### config.mk
export PLATFORM = ihp-sg13g2
export DESIGN_NAME = dmem_arbiter_aes128_flat
export DESIGN_NICKNAME = d
export VERILOG_FILES = /design/src/rtl/dmem_arbiter_aes128_pkg.sv /design/src/rtl/dmem_arbiter_aes128_if.sv /design/src/rtl/dmem_arbiter_aes128_port_mux.sv /design/src/rtl/dmem_arbiter_aes128.sv /design/src/flat_wrapper.sv
export SDC_FILE = /design/constraint.sdc
export NUM_CORES = 1
export LEC_CHECK = 0
export BUFFER_PORTS_ARGS = -buffer_cell sg13g2_buf_2
export CAP_MARGIN = 20
export CORE_AREA = 24 24 276 279
export DETAILED_ROUTE_END_ITERATION = 6
export DIE_AREA = 0 0 300 303
export GPL_TIMING_DRIVEN = 0
export HOLD_SLACK_MARGIN = 0.15
export PLACE_DENSITY = 0.46
export SETUP_SLACK_MARGIN = 0.1
export SLEW_MARGIN = 30
export SYNTH_ARGS = -nofsm -noshare
export SYNTH_HDL_FRONTEND = slang
export SYNTH_SLANG_ARGS = --single-unit
### constraint.sdc
create_clock -name clk -period 1.3 [get_ports clk]
set_clock_uncertainty 0.05 [all_clocks]
set_input_delay 0.065 -clock clk [delete_from_list [all_inputs] [get_ports clk]]
set_output_delay 0.065 -clock clk [all_outputs]
set_load 0.05 [all_outputs]
### src/rtl/dmem_arbiter_aes128_pkg.sv
// Shared definitions for the data-memory arbiter: ownership encoding and default bus widths.
package dmem_arbiter_aes128_pkg;

   localparam int unsigned DefVlen = 128;
   localparam int unsigned DefAw   = 32;

   typedef enum logic [1:0] {
      StIdle = 2'd0,
      StOwnC = 2'd1,
      StOwnD = 2'd2
   } arb_state_e;

endpackage

### src/rtl/dmem_arbiter_aes128_if.sv
// CPU, DMA and memory-side signals of the shared data-memory port.
interface dmem_arbiter_aes128_if
   import dmem_arbiter_aes128_pkg::*;
#(
   parameter int unsigned VLEN = DefVlen,
   parameter int unsigned AW   = DefAw
);
   logic            c_req,    d_req;
   logic            c_lock,   d_lock;
   logic [AW-1:0]   c_addr,   d_addr;
   logic [VLEN-1:0] c_wdata,  d_wdata;
   logic [3:0]      c_wmem,   d_wmem;
   logic            c_vector, d_vector;
   logic            c_gnt,    d_gnt;
   logic [VLEN-1:0] c_rdata,  d_rdata;
   logic [AW-1:0]   m_addr;
   logic [VLEN-1:0] m_wdata;
   logic [3:0]      m_wmem;
   logic            m_vector;
   logic [VLEN-1:0] m_rdata;

   modport slave (
      input  c_req, d_req, c_lock, d_lock, c_addr, d_addr, c_wdata, d_wdata,
             c_wmem, d_wmem, c_vector, d_vector, m_rdata,
      output c_gnt, d_gnt, c_rdata, d_rdata, m_addr, m_wdata, m_wmem, m_vector
   );

   modport master (
      output c_req, d_req, c_lock, d_lock, c_addr, d_addr, c_wdata, d_wdata,
             c_wmem, d_wmem, c_vector, d_vector, m_rdata,
      input  c_gnt, d_gnt, c_rdata, d_rdata, m_addr, m_wdata, m_wmem, m_vector
   );

endinterface

### src/rtl/dmem_arbiter_aes128_port_mux.sv
// Owner-select mux toward memory; write strobes only pass for a requesting owner outside reset.
module dmem_port_mux
   import dmem_arbiter_aes128_pkg::*;
#(
   parameter int unsigned VLEN = DefVlen,
   parameter int unsigned AW   = DefAw
) (
   input  arb_state_e      state_i,
   input  logic            clr_i,
   input  logic            c_req_i,
   input  logic [AW-1:0]   c_addr_i,
   input  logic [VLEN-1:0] c_wdata_i,
   input  logic [3:0]      c_wmem_i,
   input  logic            c_vector_i,
   input  logic            d_req_i,
   input  logic [AW-1:0]   d_addr_i,
   input  logic [VLEN-1:0] d_wdata_i,
   input  logic [3:0]      d_wmem_i,
   input  logic            d_vector_i,
   output logic [AW-1:0]   m_addr_o,
   output logic [VLEN-1:0] m_wdata_o,
   output logic [3:0]      m_wmem_o,
   output logic            m_vector_o
);

   always_comb begin
      m_addr_o   = '0;
      m_wdata_o  = '0;
      m_wmem_o   = '0;
      m_vector_o = 1'b0;
      unique case (state_i)
         StOwnC: begin
            m_addr_o   = c_addr_i;
            m_wdata_o  = c_wdata_i;
            m_wmem_o   = c_wmem_i & {4{c_req_i}};
            m_vector_o = c_vector_i;
         end
         StOwnD: begin
            m_addr_o   = d_addr_i;
            m_wdata_o  = d_wdata_i;
            m_wmem_o   = d_wmem_i & {4{d_req_i}};
            m_vector_o = d_vector_i;
         end
         default: ;
      endcase
      if (clr_i) m_wmem_o = '0;
   end

endmodule

### src/rtl/dmem_arbiter_aes128.sv
// CPU/DMA arbiter for the 128-bit data memory: alternating tie priority, hold limit, owner lock.
module dmem_arbiter_aes128
   import dmem_arbiter_aes128_pkg::*;
#(
   parameter int unsigned VLEN     = DefVlen,
   parameter int unsigned AW       = DefAw,
   parameter int unsigned MAX_HOLD = 8
) (
   input logic                  clk,
   input logic                  clr,
   dmem_arbiter_aes128_if.slave bus
);

   localparam logic [7:0] HoldMax = 8'(MAX_HOLD);
   localparam logic [7:0] HoldRel = 8'(MAX_HOLD - 1);

   arb_state_e state_q, state_d;
   logic       last_q, last_d;
   logic [7:0] hold_q, hold_d;
   logic       c_rel, d_rel;

   always_ff @(posedge clk) begin
      if (clr) begin
         state_q <= StIdle;
         last_q  <= 1'b1;
         hold_q  <= '0;
      end else begin
         state_q <= state_d;
         last_q  <= last_d;
         hold_q  <= hold_d;
      end
   end

   // Compare with >= so a saturated counter (after a lock or an uncontested stretch)
   // still yields to a waiting competitor instead of starving it.
   assign c_rel = !bus.c_lock && (!bus.c_req || (hold_q >= HoldRel && bus.d_req));
   assign d_rel = !bus.d_lock && (!bus.d_req || (hold_q >= HoldRel && bus.c_req));

   always_comb begin
      state_d = state_q;
      unique case (state_q)
         StIdle: begin
            if (bus.c_req && bus.d_req) state_d = last_q ? StOwnC : StOwnD;
            else if (bus.c_req)         state_d = StOwnC;
            else if (bus.d_req)         state_d = StOwnD;
         end
         StOwnC: begin
            if (c_rel) begin
               if (bus.d_req)       state_d = StOwnD;
               else if (!bus.c_req) state_d = StIdle;
            end
         end
         StOwnD: begin
            if (d_rel) begin
               if (bus.c_req)       state_d = StOwnC;
               else if (!bus.d_req) state_d = StIdle;
            end
         end
         default: state_d = StIdle;
      endcase
   end

   always_comb begin
      last_d = last_q;
      if (state_d == StOwnC)      last_d = 1'b0;
      else if (state_d == StOwnD) last_d = 1'b1;

      hold_d = hold_q;
      if (state_d != state_q)                       hold_d = '0;
      else if (state_q != StIdle && hold_q != HoldMax) hold_d = hold_q + 8'd1;
   end

   always_comb begin
      bus.c_gnt   = (state_q == StOwnC);
      bus.d_gnt   = (state_q == StOwnD);
      bus.c_rdata = bus.c_gnt ? bus.m_rdata : '0;
      bus.d_rdata = bus.d_gnt ? bus.m_rdata : '0;
   end

   dmem_port_mux #(
      .VLEN (VLEN),
      .AW   (AW)
   ) u_port_mux (
      .state_i    (state_q),
      .clr_i      (clr),
      .c_req_i    (bus.c_req),
      .c_addr_i   (bus.c_addr),
      .c_wdata_i  (bus.c_wdata),
      .c_wmem_i   (bus.c_wmem),
      .c_vector_i (bus.c_vector),
      .d_req_i    (bus.d_req),
      .d_addr_i   (bus.d_addr),
      .d_wdata_i  (bus.d_wdata),
      .d_wmem_i   (bus.d_wmem),
      .d_vector_i (bus.d_vector),
      .m_addr_o   (bus.m_addr),
      .m_wdata_o  (bus.m_wdata),
      .m_wmem_o   (bus.m_wmem),
      .m_vector_o (bus.m_vector)
   );

endmodule

### src/flat_wrapper.sv
// flat-port wrapper written by rule: the top's interface ports become plain ports
module dmem_arbiter_aes128_flat import dmem_arbiter_aes128_pkg::*;
#(
   parameter int unsigned VLEN     = DefVlen,
   parameter int unsigned AW       = DefAw,
   parameter int unsigned MAX_HOLD = 8
)
  (clk, clr, bus_c_req, bus_d_req, bus_c_lock, bus_d_lock, bus_c_addr, bus_d_addr, bus_c_wdata, bus_d_wdata, bus_c_wmem, bus_d_wmem, bus_c_vector, bus_d_vector, bus_m_rdata, bus_c_gnt, bus_d_gnt, bus_c_rdata, bus_d_rdata, bus_m_addr, bus_m_wdata, bus_m_wmem, bus_m_vector);
  dmem_arbiter_aes128_if #(.VLEN(VLEN), .AW(AW)) bus_i ();
  input logic clk;
  input logic clr;
  input wire logic [$bits(bus_i.c_req)-1:0] bus_c_req;
  input wire logic [$bits(bus_i.d_req)-1:0] bus_d_req;
  input wire logic [$bits(bus_i.c_lock)-1:0] bus_c_lock;
  input wire logic [$bits(bus_i.d_lock)-1:0] bus_d_lock;
  input wire logic [$bits(bus_i.c_addr)-1:0] bus_c_addr;
  input wire logic [$bits(bus_i.d_addr)-1:0] bus_d_addr;
  input wire logic [$bits(bus_i.c_wdata)-1:0] bus_c_wdata;
  input wire logic [$bits(bus_i.d_wdata)-1:0] bus_d_wdata;
  input wire logic [$bits(bus_i.c_wmem)-1:0] bus_c_wmem;
  input wire logic [$bits(bus_i.d_wmem)-1:0] bus_d_wmem;
  input wire logic [$bits(bus_i.c_vector)-1:0] bus_c_vector;
  input wire logic [$bits(bus_i.d_vector)-1:0] bus_d_vector;
  input wire logic [$bits(bus_i.m_rdata)-1:0] bus_m_rdata;
  output wire logic [$bits(bus_i.c_gnt)-1:0] bus_c_gnt;
  output wire logic [$bits(bus_i.d_gnt)-1:0] bus_d_gnt;
  output wire logic [$bits(bus_i.c_rdata)-1:0] bus_c_rdata;
  output wire logic [$bits(bus_i.d_rdata)-1:0] bus_d_rdata;
  output wire logic [$bits(bus_i.m_addr)-1:0] bus_m_addr;
  output wire logic [$bits(bus_i.m_wdata)-1:0] bus_m_wdata;
  output wire logic [$bits(bus_i.m_wmem)-1:0] bus_m_wmem;
  output wire logic [$bits(bus_i.m_vector)-1:0] bus_m_vector;
  assign bus_i.c_req = bus_c_req;
  assign bus_i.d_req = bus_d_req;
  assign bus_i.c_lock = bus_c_lock;
  assign bus_i.d_lock = bus_d_lock;
  assign bus_i.c_addr = bus_c_addr;
  assign bus_i.d_addr = bus_d_addr;
  assign bus_i.c_wdata = bus_c_wdata;
  assign bus_i.d_wdata = bus_d_wdata;
  assign bus_i.c_wmem = bus_c_wmem;
  assign bus_i.d_wmem = bus_d_wmem;
  assign bus_i.c_vector = bus_c_vector;
  assign bus_i.d_vector = bus_d_vector;
  assign bus_i.m_rdata = bus_m_rdata;
  assign bus_c_gnt = bus_i.c_gnt;
  assign bus_d_gnt = bus_i.d_gnt;
  assign bus_c_rdata = bus_i.c_rdata;
  assign bus_d_rdata = bus_i.d_rdata;
  assign bus_m_addr = bus_i.m_addr;
  assign bus_m_wdata = bus_i.m_wdata;
  assign bus_m_wmem = bus_i.m_wmem;
  assign bus_m_vector = bus_i.m_vector;
  dmem_arbiter_aes128 #(.VLEN(VLEN), .AW(AW), .MAX_HOLD(MAX_HOLD)) u_core (.clk(clk), .clr(clr), .bus(bus_i));
endmodule
# Word level (Yosys, flattened, before mapping)
# Index checks and enable logic that the tools add are counted.
[op_classes]
n_addsub = 1
n_lt_le_gt_ge = 1
eq_ne = 6
muxes = 20
bitwise_logic = 2
reduce_logical = 16
[ops]
columns = ["cell", "count"]
rows = [
  ["$mux 128", 2],
  ["$pmux 128 s2", 1],
  ["$pmux 32 s2", 1],
  ["$mux 2", 10],
  ["$add 8x1->8 const B", 1],
  ["$and 4x4->4", 2],
  ["$ge 8x3->1 const B", 1],
  ["$ne 8x4->1 const B", 1],
  ["$pmux 4 s2", 1],
  ["$logic_and 1x1->1", 6],
  ["$pmux 2 s3", 1],
  ["$eq 2x1->1 const B", 2],
  ["$eq 2x2->1 const B", 2],
  ["$logic_not 1->1", 4],
  ["$mux 4", 1],
  ["$reduce_bool 2->1", 2],
  ["$logic_not 2->1", 1],
  ["$logic_or 1x1->1", 2],
  ["$mux 1", 2],
  ["$ne 2x2->1", 1],
  ["$pmux 1 s2", 1],
  ["$reduce_or 2->1", 1],
]
[totals]
regBits = 11
out_inout_bits = 423
wordCells = 49

# Logic depth before layout (Yosys ltp)
# Gate-level depths: netlist (run 1).
[depth]
ltp_word = 9
ltp_mapped = 7
depth_no_buf = 5

# Cells and area by module
# From an unflattened synthesis (run 1), not the netlist that was laid out.
[hier_totals]
cells_unflattened = 744
area_unflattened_um2 = 7394.7
[by_module_without_submodules]
columns = ["mod", "n_inst", "cells_each", "area_per_inst_um2"]
rows = [
  ["dmem_arbiter_aes128", 1, 372, 3862.7],
  ["dmem_port_mux", 1, 372, 3532.0],
]

# Least setup slack after synthesis (run 1)
# OpenSTA, ideal clock, no wires.
[synth_path]
kind = "reg2out"
startpoint = "reg u_core.state_q[1]"
endpoint = "out bus_d_rdata[118]"
t_arrival_ps = 1111
t_required_ps = 1185
setup_slack_ps = 74
stages_incl_launch_ff = 6
n_path_buf = 3
cell_sequence = "dfrbpq_1 nor2b_1 buf_1 buf_1 buf_1 and2_1"
[synth_between]
elab_chain_len = 2
[synth_lines]
columns = ["item", "line", "source"]
rows = [
  ["start: declaration", "dmem_arbiter_aes128.sv:17", "arb_state_e state_q, state_d;"],
  ["start signal: assignment", "dmem_arbiter_aes128.sv:24", "state_q <= StIdle;"],
  ["start signal: assignment", "dmem_arbiter_aes128.sv:28", "state_q <= state_d;"],
  ["$eq 2x2->1", "dmem_arbiter_aes128.sv:75", "bus.d_gnt = (state_q == StOwnD);"],
  ["via bus_d_gnt", "flat_wrapper.sv:26", "output wire logic [$bits(bus_i.d_gnt)-1:0] bus_d_gnt;"],
  ["$mux 128", "dmem_arbiter_aes128.sv:77", "bus.d_rdata = bus.d_gnt ? bus.m_rdata : '0;"],
  ["end: declaration", "flat_wrapper.sv:28", "output wire logic [$bits(bus_i.d_rdata)-1:0] bus_d_rdata;"],
]
# The timed path passes the listed nets, and every way through them passes these cells.

# Final worst setup path (run 1)
[layout_path]
startpoint = "reg u_core.state_q[0]"
endpoint = "out bus_m_wdata[54]"
[layout_between]
elab_chain_len = 2
[layout_lines]
columns = ["item", "line", "source"]
rows = [
  ["$eq 2x2->1 / $eq 2x1->1 (equally long branches)", "dmem_arbiter_aes128_port_mux.sv:31", "unique case (state_i)"],
  ["$pmux 128 s2 *", "dmem_arbiter_aes128_port_mux.sv:31", ""],
  ["end: declaration", "flat_wrapper.sv:30", "output wire logic [$bits(bus_i.m_wdata)-1:0] bus_m_wdata;"],
]
# Mark *: on every way between the ends. The rest lies on a longest branch, timed or not.

==> results by group, run 1 <==
Critical path
  • Critical Path Start: u_core.state_q[0]
  • Worst Path Arrival: 1240 ps
  • WP data required: 1190 ps
  • R2R Path End: u_core.hold_q[4]
  • RR Startpoint: u_core.hold_q[5]
  • CP cell instances: nor2b_2 -> buf_8 -> buf_2 -> buf_8 -> buf_2 -> buf_8 -> a22oi_1 -> inv_1 -> buf_8
  • Setup crit start kind: flop
  • Endpoint class of the critical path: primary output
  • R2R setup slack: 60 ps
  • Max stage delay on crit path: about 190 ps
  • R2r worst-path depth: 7
  • Slowest CP cell: dfrbpq_2
  • Crit path max fanout: 8
  • Crit Path Class: flop to primary output
  • Most common cell on crit path: buf_8

Routing
  • DR WL/cell: 50.5 µm
  • Drt drc: 0
  • Via count: 9,887
  • Post-Route WL: 88.3 mm
  • Detailed Routing Iterations Pass 1: 5
  • Vias per cell: between 5 and 6
  • DRT iter0 DRCs: between 1,000 and 1,500
  • Antenna-violating nets left: 0

Timing
  • Final worst setup slack: -54.6 ps
  • Slew Limit Fails: 0
  • Unrepaired setup endpoints after global routing: true
  • Final setup viols: 33
  • Max-fanout violation count: 0
  • Final hold violation count: 0
  • Relative slew slack: 90.7%
  • Least-Margin Pin Slew: 234 ps
  • Fin crit share: 104%
  • FMAX: 738 MHz
  • Worst hold margin: ~180 ps
  • Min cycle time layout: between 1000 and 1500 ps

Worst hold path
  • HP Class: input port to flop
  • Hold depth: 2
  • Hold_sp: clr
  • Hold path endpoint: u_core.state_q[1]

Power and ir drop
  • Power Density: 375 nW/µm²
  • VDD IR max: approximately 0.0062 V
  • Pleak: around 2800 nW
  • Pwr Total: about 9.1 mW

Floorplan
  • N_taps: 0
  • Starting Density: 10.9%
  • Site row count: 66
  • Die area: 90,900 µm²
  • Die Y: 303 µm
  • Die W: 300 µm
  • I/O Pins: 887
  • Core area: 62,900 µm²

Layout
  • Share of layout cells above drive strength 1: 63.8%
  • Area Overhead vs Synth: 257%
  • Layout Nets: 2,212
  • FILL cells: 3,907
  • Final Core Density: 38.7%

Global routing
  • Vias in the first global route: 9,756
  • Initial antenna violation count: 2
  • Largest net degree at the start of global routing: 11
  • First-pass GRT wire length: 110 mm
  • Gr ovfl total: 0
  • GR Util All Layers: a little under an eighth

Clock tree
  • Clock tree buffer depth: 2
  • CTS tree: done
  • H-tree depth: 1
  • Latest clock arrival within the worst-skew pair: 120 ps
  • Clock sink total: 11
  • Clk root buf: buf_8
  • CTS Buf Count: 3
  • Clock-pin slew on the worst setup and hold paths: 30 ps

Yosys
  • Largest area contributor in the netlist: and2_1
  • Mapped cell area: approximately 7000 µm²
  • FF+latch count, synth: 11
  • Synth top area share: 34.7%
  • Area contributors post-synth: and2_1, a22oi_1, inv_1, dfrbpq_1, buf_1
  • Syn. warnings: 1
  • Top cells by count, synth: and2_1, a22oi_1, inv_1, buf_1, dfrbpq_1
  • Most numerous cell in the Yosys netlist: and2_1
  • Distinct cell type count after synthesis: 26
  • Post-synthesis sequential area ratio: ~8%
  • Syn avg cell area: approximately 9.3 µm²
  • Post-synth top flop: dfrbpq_1
  • Post-synthesis cell count: 737

Place
  • Port bufs: 883
  • RePlAce Congestion: 0.694
  • Hpwl dp: 77.6 mm

Outcome
  • Status: finished with violations
  • Failing checks: negative setup slack

Run
  • Max-cap violations: 0
## critical path, delay by kind of cell (launching register included)
kind | cells | cell delay [ps]
AND/OR/NAND/NOR | 1 | 90
flip-flops | 1 | 190
buffers and inverters | 7 | 670
AO/OA/AOI/OAI | 1 | 170
## sequential cells by signal (all words and copies together), names as in the netlist
name,count
u_core.last_q,1
u_core.hold_q,8
u_core.state_q,2
## area by class of cell
cell class	count	area [µm²]	area share, %
sequential	11	543	2.23
timing repair buffer	996	16000	65.6
antenna	1	5.44	0.0224
inverter	164	922	3.79
tie	11	79.8	0.328
clock buffer	3	70.8	0.291
clock inverter	1	5.44	0.0224
multi-input combinational	489	4940	20.3
buffer	72	1820	7.46
## cell usage in the layout, fill, tap and decap left out, drive strengths merged, types with 5 or more instances in the layout
cell type	Yosys	routed
buf	72	1071
inv	164	165
xor2	6	6
nor3	9	9
tiehi	1	11
nand3	6	6
a21oi	7	7
a22oi	166	166
and2	261	261
nor2	8	8
dfrbpq	11	11
nor2b	5	5
## metal layers
metal | track usage [%] | wire length, µm
Metal2 | 27.3 | 41200
Metal3 | 19.5 | 40900
Metal4 | 1.09 | 6120
Metal5 | 0 | 95
## power breakdown
group,total (mW),switching [mW],internal [mW]
clock network,0.257,0.0828,0.172
logic,8.38,4.28,4.11
registers,0.494,0.0106,0.483
total,9.14,4.37,4.76
## metrics by stage
step           worst slack [ps]  cells  cell area [µm²]  setup TNS [ps]
4_1_cts                   -83.4   1723            22500           -2520
6_report                  -54.6   1748            24300            -547
2_1_floorplan               122    747             6900               0
5_1_grt                    -138   1748            24300          -14580
3_5_place_dp               -818   1692            15400         -151220
3_3_place_gp               -560   1630            14900          -89390
## kinds of logic after synthesis
kind of cell	after synthesis	synth area share (%)
other	1	0.106
XOR/XNOR	7	1.49
AND/OR/NAND/NOR	305	41.7
AO/OA/AOI/OAI	177	28.0
flip-flops	11	7.90
buffers and inverters	236	20.9
## what timing repair did
item / in CTS / in global routing
pin swaps: 79 / 85
gates resized for setup: 1008 / 170
hold buffers: 0 / 0
endpoints found under the setup margin: 431 / 425
setup buffers: 27 / 23
## how the worst max path moves through the flow
stage,end,cells after the start
2_1_floorplan,bus_m_wmem[0],6
3_3_place_gp,bus_m_addr[30],7
3_5_place_dp,bus_m_addr[30],9
4_1_cts,bus_m_addr[30],9
5_1_grt,bus_m_addr[1],9
6_report,bus_m_wdata[54],9
No activity file was read; power rests on OpenSTA's default activity.
==> run 2: changes to the inputs <==
--- a/config.mk
+++ b/config.mk
@@ -5,11 +5,12 @@
 export SDC_FILE = /design/constraint.sdc
 export NUM_CORES = 1
 export LEC_CHECK = 0
+export ABC_AREA = 1
 export BUFFER_PORTS_ARGS = -buffer_cell sg13g2_buf_2
 export CAP_MARGIN = 20
-export CORE_AREA = 24 24 276 279
+export CORE_AREA = 24 24 283 286
 export DETAILED_ROUTE_END_ITERATION = 6
-export DIE_AREA = 0 0 300 303
+export DIE_AREA = 0 0 307 310
 export GPL_TIMING_DRIVEN = 0
 export HOLD_SLACK_MARGIN = 0.15
 export PLACE_DENSITY = 0.46
==> run 2 against run 1 <==
  * The flow still finishes with violations (negative setup slack)
  * Global-route usage is 0.43 points lower
  * Sequential share of layout area about the same
  * Setup slack worse by 210 ps
  * Critical path depth is 10 higher
  * Synthesized area rose by 17%
  * Via count rose by 4.9%
  * Cell area is 0.69% lower
  * Highest routed layer unchanged
==> results by group, run 2 <==
Place
  • Hpwl dp: 81.7 mm
  • Port bufs: 883
  • RePlAce Congestion: 0.686
  • Placed Area: 16,800 µm²

Run
  • Max-cap violations: 0

Clock tree
  • CTS tree: done
  • Clock tree buffer depth: 2
  • Clk root buf: buf_8
  • H-tree depth: 1
  • CTS Buf Count: 3
  • Clock-pin slew on the worst setup and hold paths: 30 ps
  • Clock sink total: 11
  • Latest clock arrival within the worst-skew pair: 130 ps

Timing
  • Fin crit share: 121%
  • Slew Limit Fails: 0
  • FMAX: 638 MHz
  • Max-fanout violation count: 0
  • Final worst setup slack: -268 ps
  • Unrepaired setup endpoints after global routing: true
  • Final hold violation count: 0
  • Relative slew slack: approximately 90%
  • Min cycle time layout: 1570 ps
  • Least-Margin Pin Slew: 247 ps
  • Final setup viols: 240

Floorplan
  • I/O Pins: about 900
  • Site row count: 68
  • Die Y: a little over 300 µm
  • Core area: 66,500 µm²
  • N_taps: 0
  • Die area: ~95,000 µm²
  • Die W: about 300 µm
  • Starting Density: 12.0%

Yosys
  • Syn. warnings: 1
  • Post-synth top flop: dfrbpq_1
  • Post-synthesis cell count: approximately 1,000
  • Post-synthesis sequential area ratio: 6.77%
  • Most numerous cell in the Yosys netlist: inv_1
  • Largest area contributor in the netlist: nor2_1
  • Top cells by count, synth: inv_1, nor2_1, nand2_1, o21ai_1, buf_1
  • Area contributors post-synth: nor2_1, inv_1, o21ai_1, nand2_1, dfrbpq_1
  • FF+latch count, synth: 11
  • Syn avg cell area: 7.74 µm²
  • Mapped cell area: 7960 µm²
  • Synth top area share: between 20% and 30%
  • Distinct cell type count after synthesis: 25

Power and ir drop
  • Pint: 3.70 mW
  • Comb pwr share: 90.2%
  • Clock power share: roughly 3.4%
  • Register share of total power: around 6.4%
  • Sw Ratio: 51.7%
  • Power Density: 318 nW/µm²
  • Switching power: slightly below 4 mW
  • Pleak: slightly below 3000 nW
  • VDD IR max: 0.00486 V

Layout
  • Finished layout cell area: between 20,000 and 25,000 µm²
  • Area occupied by multi-input gates: 5990 µm²
  • Biggest regs: u_core.hold_q (8), u_core.state_q (2), u_core.last_q (1)
  • Layout Nets: 2,492
  • Share of layout cells above drive strength 1: 62.7%
  • Area Overhead vs Synth: 204%
  • Most common cell after layout, fill and taps aside: buf_2
  • Antenna Cells: 0
  • Final Core Density: 36.3%
  • FILL cells: 4,467
  • Seq. cell area: 543 µm²
  • Most frequent cells in the layout: buf_2, buf_8, inv_1
  • Largest reg by FF count: u_core.hold_q
  • Max reg flops: 8

Routing
  • Post-Route WL: 89.9 mm
  • Vias per cell: 5.11
  • Antenna-violating nets left: 0
  • Detailed Routing Iterations Pass 1: 5
  • DRT iter0 DRCs: 717
  • Via count: 10,367
  • Drt drc: 0
  • DR WL/cell: 44.4 µm

Critical path
  • Most common cell on crit path: buf_1
  • Setup crit start kind: flop
  • Crit Path Class: flop to flop
  • Crit path max fanout: 8
  • Worst Path Arrival: 1530 ps
  • Max stage delay on crit path: 190 ps
  • Endpoint class of the critical path: flop
  • CP cell instances: inv_2 -> nor2_2 -> inv_2 -> buf_1 -> buf_1 -> buf_1 -> buf_1 -> buf_1 -> buf_1 -> buf_1 -> buf_1 -> buf_1 -> buf_2 -> nor2_2 -> nand3_1 -> nand4_1 -> nand2_1 -> nand2_2 -> nor2b_1
  • Slowest CP cell: dfrbpq_2
  • WP data required: 1260 ps

Global routing
  • Vias in the first global route: roughly 10,000
  • Initial antenna violation count: 0
  • Largest net degree at the start of global routing: 9
  • GR Util All Layers: a little under an eighth
  • Gr ovfl total: 0
  • First-pass GRT wire length: about 110 mm

Outcome
  • Failing checks: negative setup slack
  • Status: finished with violations

Worst hold path
  • HP Class: input port to flop
-- run 2: cell count changes after synthesis, sizes merged, moves of 4 or more --
cell,before,now
and2,261,1
nor2,8,264
nand2,4,174
a22oi,166,0
o21ai,4,163
inv,164,298
nor2b,5,15
nand3,6,12
nor3,9,3
buf,72,68
xor2,6,2
-- run 2: worst max-delay path: cells and delay by family (launching register included) --
kind / cells / cell delay [ps]
buf+inv: 12 / 710
flops: 1 / 190
simple gates: 7 / 510
-- run 2: cell families (layout without fill, tap and decap cells) --
| logic type | Yosys count | in the layout | share of synthesized area, % |
|---|---|---|---|
| AND/OR/NAND/NOR | 473 | 473 | 44.6 |
| buffers and inverters | 366 | 1354 | 27.9 |
| AO/OA/AOI/OAI | 173 | 173 | 19.8 |
| flip-flops | 11 | 11 | 6.77 |
| XOR/XNOR | 5 | 5 | 0.912 |
| other | 1 | 11 | 0.0912 |
-- run 2: cell type report --
| class | instances | area share [%] |
|---|---|---|
| plain buffers | 68 | 6.43 |
| clock inverters | 1 | 0.0225 |
| clock buffers | 3 | 0.293 |
| tie cells | 11 | 0.330 |
| inverters | 298 | 6.76 |
| multi-input cells | 651 | 24.8 |
| repair buffers | 984 | 59.1 |
| flip-flops and latches | 11 | 2.24 |
-- run 2: path summary, 6_finish.rpt --
check | startpoint | depth (start not counted) | to | slack, ps
setup / recovery | u_core.state_q[0] | 19 | u_core.hold_q[7] | -270
hold / removal | bus_c_req | 5 | u_core.state_q[0] | 230
hold reg to reg | u_core.last_q | 2 | u_core.last_q | 300
setup reg to reg | u_core.state_q[0] | 19 | u_core.hold_q[7] | -270
-- run 2: repair_timing --
| item | in CTS | in global routing |
|---|---|---|
| hold buffers | 1 | 0 |
| gates resized for setup | 732 | 337 |
| hold endpoints to repair | 1 | 0 |
| setup buffers | 33 | 3 |
| pin swaps | 35 | 37 |
| endpoints found under the setup margin | 419 | 429 |
-- run 2: metal layers --
layer	share of wire [%]	up-vias	GRT usage (%)	routed length, µm
Metal5	0.064	-	0	58
Metal2	48	5035	25.6	43200
Metal1	-	4934	-	-
Metal3	48	394	19.8	42800
Metal4	4.2	4	0.544	3780
-- run 2: through the flow --
stage	hold slack (ps)	std cells	TNS, ps	setup WS [ps]	total power, mW
2_1_floorplan	210	1039	-3910	-21.5	3.28
3_3_place_gp	275	1922	-12960	-195	5.20
3_5_place_dp	277	1986	-176710	-948	5.34
4_1_cts	219	2024	-27610	-216	7.12
5_1_grt	246	2027	-54700	-364	7.98
6_report	226	2027	-24010	-268	7.68
-- run 2: power groups by stage --
stage	Sequential, mW	Clock [mW]	Combinational [mW]
after global placement	0.493	0	4.71
after detailed placement	0.493	0	4.85
after CTS	0.489	0.268	6.36
final	0.489	0.263	6.92
after floorplan	0.491	0	2.79
after global routing	0.490	0.283	7.21
==> run 3: changes to the inputs <==
--- a/config.mk
+++ b/config.mk
@@ -8,12 +8,12 @@
 export ABC_AREA = 1
 export BUFFER_PORTS_ARGS = -buffer_cell sg13g2_buf_2
 export CAP_MARGIN = 20
-export CORE_AREA = 24 24 283 286
+export CORE_AREA = 24 24 282 285
 export DETAILED_ROUTE_END_ITERATION = 6
-export DIE_AREA = 0 0 307 310
+export DIE_AREA = 0 0 306 309
 export GPL_TIMING_DRIVEN = 0
 export HOLD_SLACK_MARGIN = 0.15
-export PLACE_DENSITY = 0.46
+export PLACE_DENSITY = 0.47
 export SETUP_SLACK_MARGIN = 0.1
 export SLEW_MARGIN = 30
 export SYNTH_ARGS = -nofsm -noshare
==> constraint.sdc (replaced) <==
create_clock -name clk -period 1.9 [get_ports clk]
set_clock_uncertainty 0.05 [all_clocks]
set_input_delay 0.095 -clock clk [delete_from_list [all_inputs] [get_ports clk]]
set_output_delay 0.095 -clock clk [all_outputs]
set_load 0.05 [all_outputs]
==> run 3 against run 2 <==
  * The run now ends clean
  * Final cell count is 1.8% lower
  * Via count is 1.1% lower
  * Sequential power is 32% lower
  * Critical path depth down 9
  * Global-route usage down 0.078 points
  * Flip-flop and latch count did not move
  * Combinational power decreased by 52%
  * Routed wire length down 3.0%
  * Clock power fell by 32%
  * Hold slack got worse by 57 ps
  * Clock-buffer cell count is the same
  * Register-to-register slack improved by 980 ps
  * Critical endpoint is now bus_m_wdata[95]
  * Largest cell class unchanged
  * Highest routed layer unchanged
==> results by group, run 3 (synthesis results as in run 2) <==
Routing
  • Via count: 10,249
  • Detailed Routing Iterations Pass 1: 5
  • Antenna-violating nets left: 0
  • Drt drc: 0
  • DRT iter0 DRCs: 643
  • Vias per cell: 5.15
  • DR WL/cell: around 44 µm
  • Post-Route WL: 87.3 mm

Timing
  • Final setup viols: 0
  • Relative slew slack: 89.6%
  • FMAX: 601 MHz
  • Max-fanout violation count: 0
  • Min cycle time layout: 1660 ps
  • Fin crit share: slightly below 90%
  • Least-Margin Pin Slew: 262 ps
  • Slew Limit Fails: 0
  • Unrepaired setup endpoints after global routing: true
  • Worst hold margin: 169 ps
  • Final hold violation count: 0

Place
  • RePlAce Congestion: 0.689
  • Hpwl dp: 82.6 mm
  • Placed cells: 1,986
  • Port bufs: 883
  • Placed Area: 16,500 µm²

Power and ir drop
  • Switching power: 2.44 mW
  • Pleak: 3130 nW
  • Clock power share: under 10%
  • VDD IR max: about 0.0024 V
  • Pint: roughly 1.4 mW
  • Register share of total power: 8.7%
  • Sw Ratio: 63.8%
  • Power Density: 228 nW/µm²
  • Comb pwr share: 86.6%
  • Pwr Total: 3.83 mW

Worst hold path
  • HP Class: input port to flop

Clock tree
  • CTS tree: done
  • Clock sink total: 11
  • Clock tree buffer depth: 2
  • CTS Buf Count: 3
  • Latest clock arrival within the worst-skew pair: 130 ps
  • Clock-pin slew on the worst setup and hold paths: 30 ps
  • Cts-stage hold buffer count: 0
  • Clk root buf: buf_8
  • H-tree depth: 1

Outcome
  • Status: completed

Floorplan
  • I/O Pins: 887
  • Die area: 94,600 µm²
  • Site row count: 68
  • N_taps: 0
  • Die Y: 309 µm
  • Starting Density: 12.0%
  • Die W: 306 µm
  • Core area: between 60,000 and 70,000 µm²

Layout
  • Most common cell after layout, fill and taps aside: buf_2
  • Antenna Cells: 0
  • Final Core Density: approximately a quarter
  • Largest reg by FF count: u_core.hold_q
  • Area Overhead vs Synth: 111%
  • Finished layout cell area: around 17,000 µm²
  • Max reg flops: 8
  • Most frequent cells in the layout: buf_2, inv_1, nor2_1
  • Layout Nets: ~2,500
  • Biggest regs: u_core.hold_q (8), u_core.state_q (2), u_core.last_q (1)
  • Share of layout cells above drive strength 1: 48.4%
  • Layout Cells excl Fill: 1,991

Global routing
  • Gr ovfl total: 0
  • GR Util All Layers: between 10% and 20%
  • Vias in the first global route: 10,186
  • Largest net degree at the start of global routing: 9
  • First-pass GRT wire length: 109 mm
  • Initial antenna violation count: 1

Critical path
  • Setup crit start kind: flop
  • CP cell instances: inv_1 -> nor2_2 -> inv_1 -> buf_4 -> buf_8 -> buf_4 -> buf_2 -> buf_1 -> o21ai_1 -> buf_4
  • Crit path max fanout: 8
  • Endpoint class of the critical path: primary output
  • Max stage delay on crit path: 240 ps
  • WP data required: 1750 ps
  • Worst Path Arrival: 1520 ps
  • Crit Path Class: flop to primary output
  • Most common cell on crit path: buf_4
  • Slowest CP cell: o21ai_1

Run
  • Max-cap violations: 0
## run 3: what timing repair did
action | in CTS | in global routing
gates cloned | 0 | 0
resized for setup | 30 | 28
endpoints found under the setup margin | 262 | 200
setup buffers | 1 | 0
pin swaps | 3 | 6
## run 3: layout make-up
| class | count | area, µm² |
|---|---|---|
| Multi-Input combinational cell | 651 | 5200 |
| Inverter | 298 | 1620 |
| Buffer | 68 | 611 |
| Fill cell | 5054 | 49400 |
| Clock inverter | 1 | 5.44 |
| Timing Repair Buffer | 948 | 8690 |
| Tie cell | 11 | 79.8 |
| Clock buffer | 3 | 70.8 |
| Sequential cell | 11 | 539 |
## run 3: power groups by stage
stage	sequential (mW)	clock (mW)	combinational [mW]
after floorplan	0.335	0	1.84
after global placement	0.336	0	3.17
after detailed placement	0.336	0	3.26
after CTS	0.333	0.182	3.29
after global routing	0.334	0.189	3.50
final	0.333	0.180	3.31
## run 3: final timing paths
kind	startpoint	slack, ps	to	cells after the start
max	u_core.state_q[0]	240	bus_m_wdata[95]	10
min	clr	170	u_core.state_q[1]	2
max reg2reg	u_core.hold_q[5]	710	u_core.hold_q[7]	10
min reg2reg	u_core.last_q	300	u_core.last_q	2
## run 3: worst max-delay path: cells and delay by family (launching register included)
family / cells / cell delay [ps]
buffers and inverters: 8 / 880
AOI/OAI and AO/OA: 1 / 240
DFF: 1 / 190
and+or+nand+nor: 1 / 80
## run 3: routing by layer
metal | GRT usage (%) | wire [µm]
Metal2 | 25.3 | 40900
Metal3 | 20.1 | 42700
Metal4 | 0.292 | 3540
Metal5 | 0 | 83
## run 3: per-stage QoR
stage | TNS [ps] | setup WS, ps
2_1_floorplan | 0 | 490
3_5_place_dp | -21340 | -362
5_1_grt | 0 | 54.1
3_3_place_gp | 0 | 385
4_1_cts | 0 | 74.9
6_report | 0 | 236
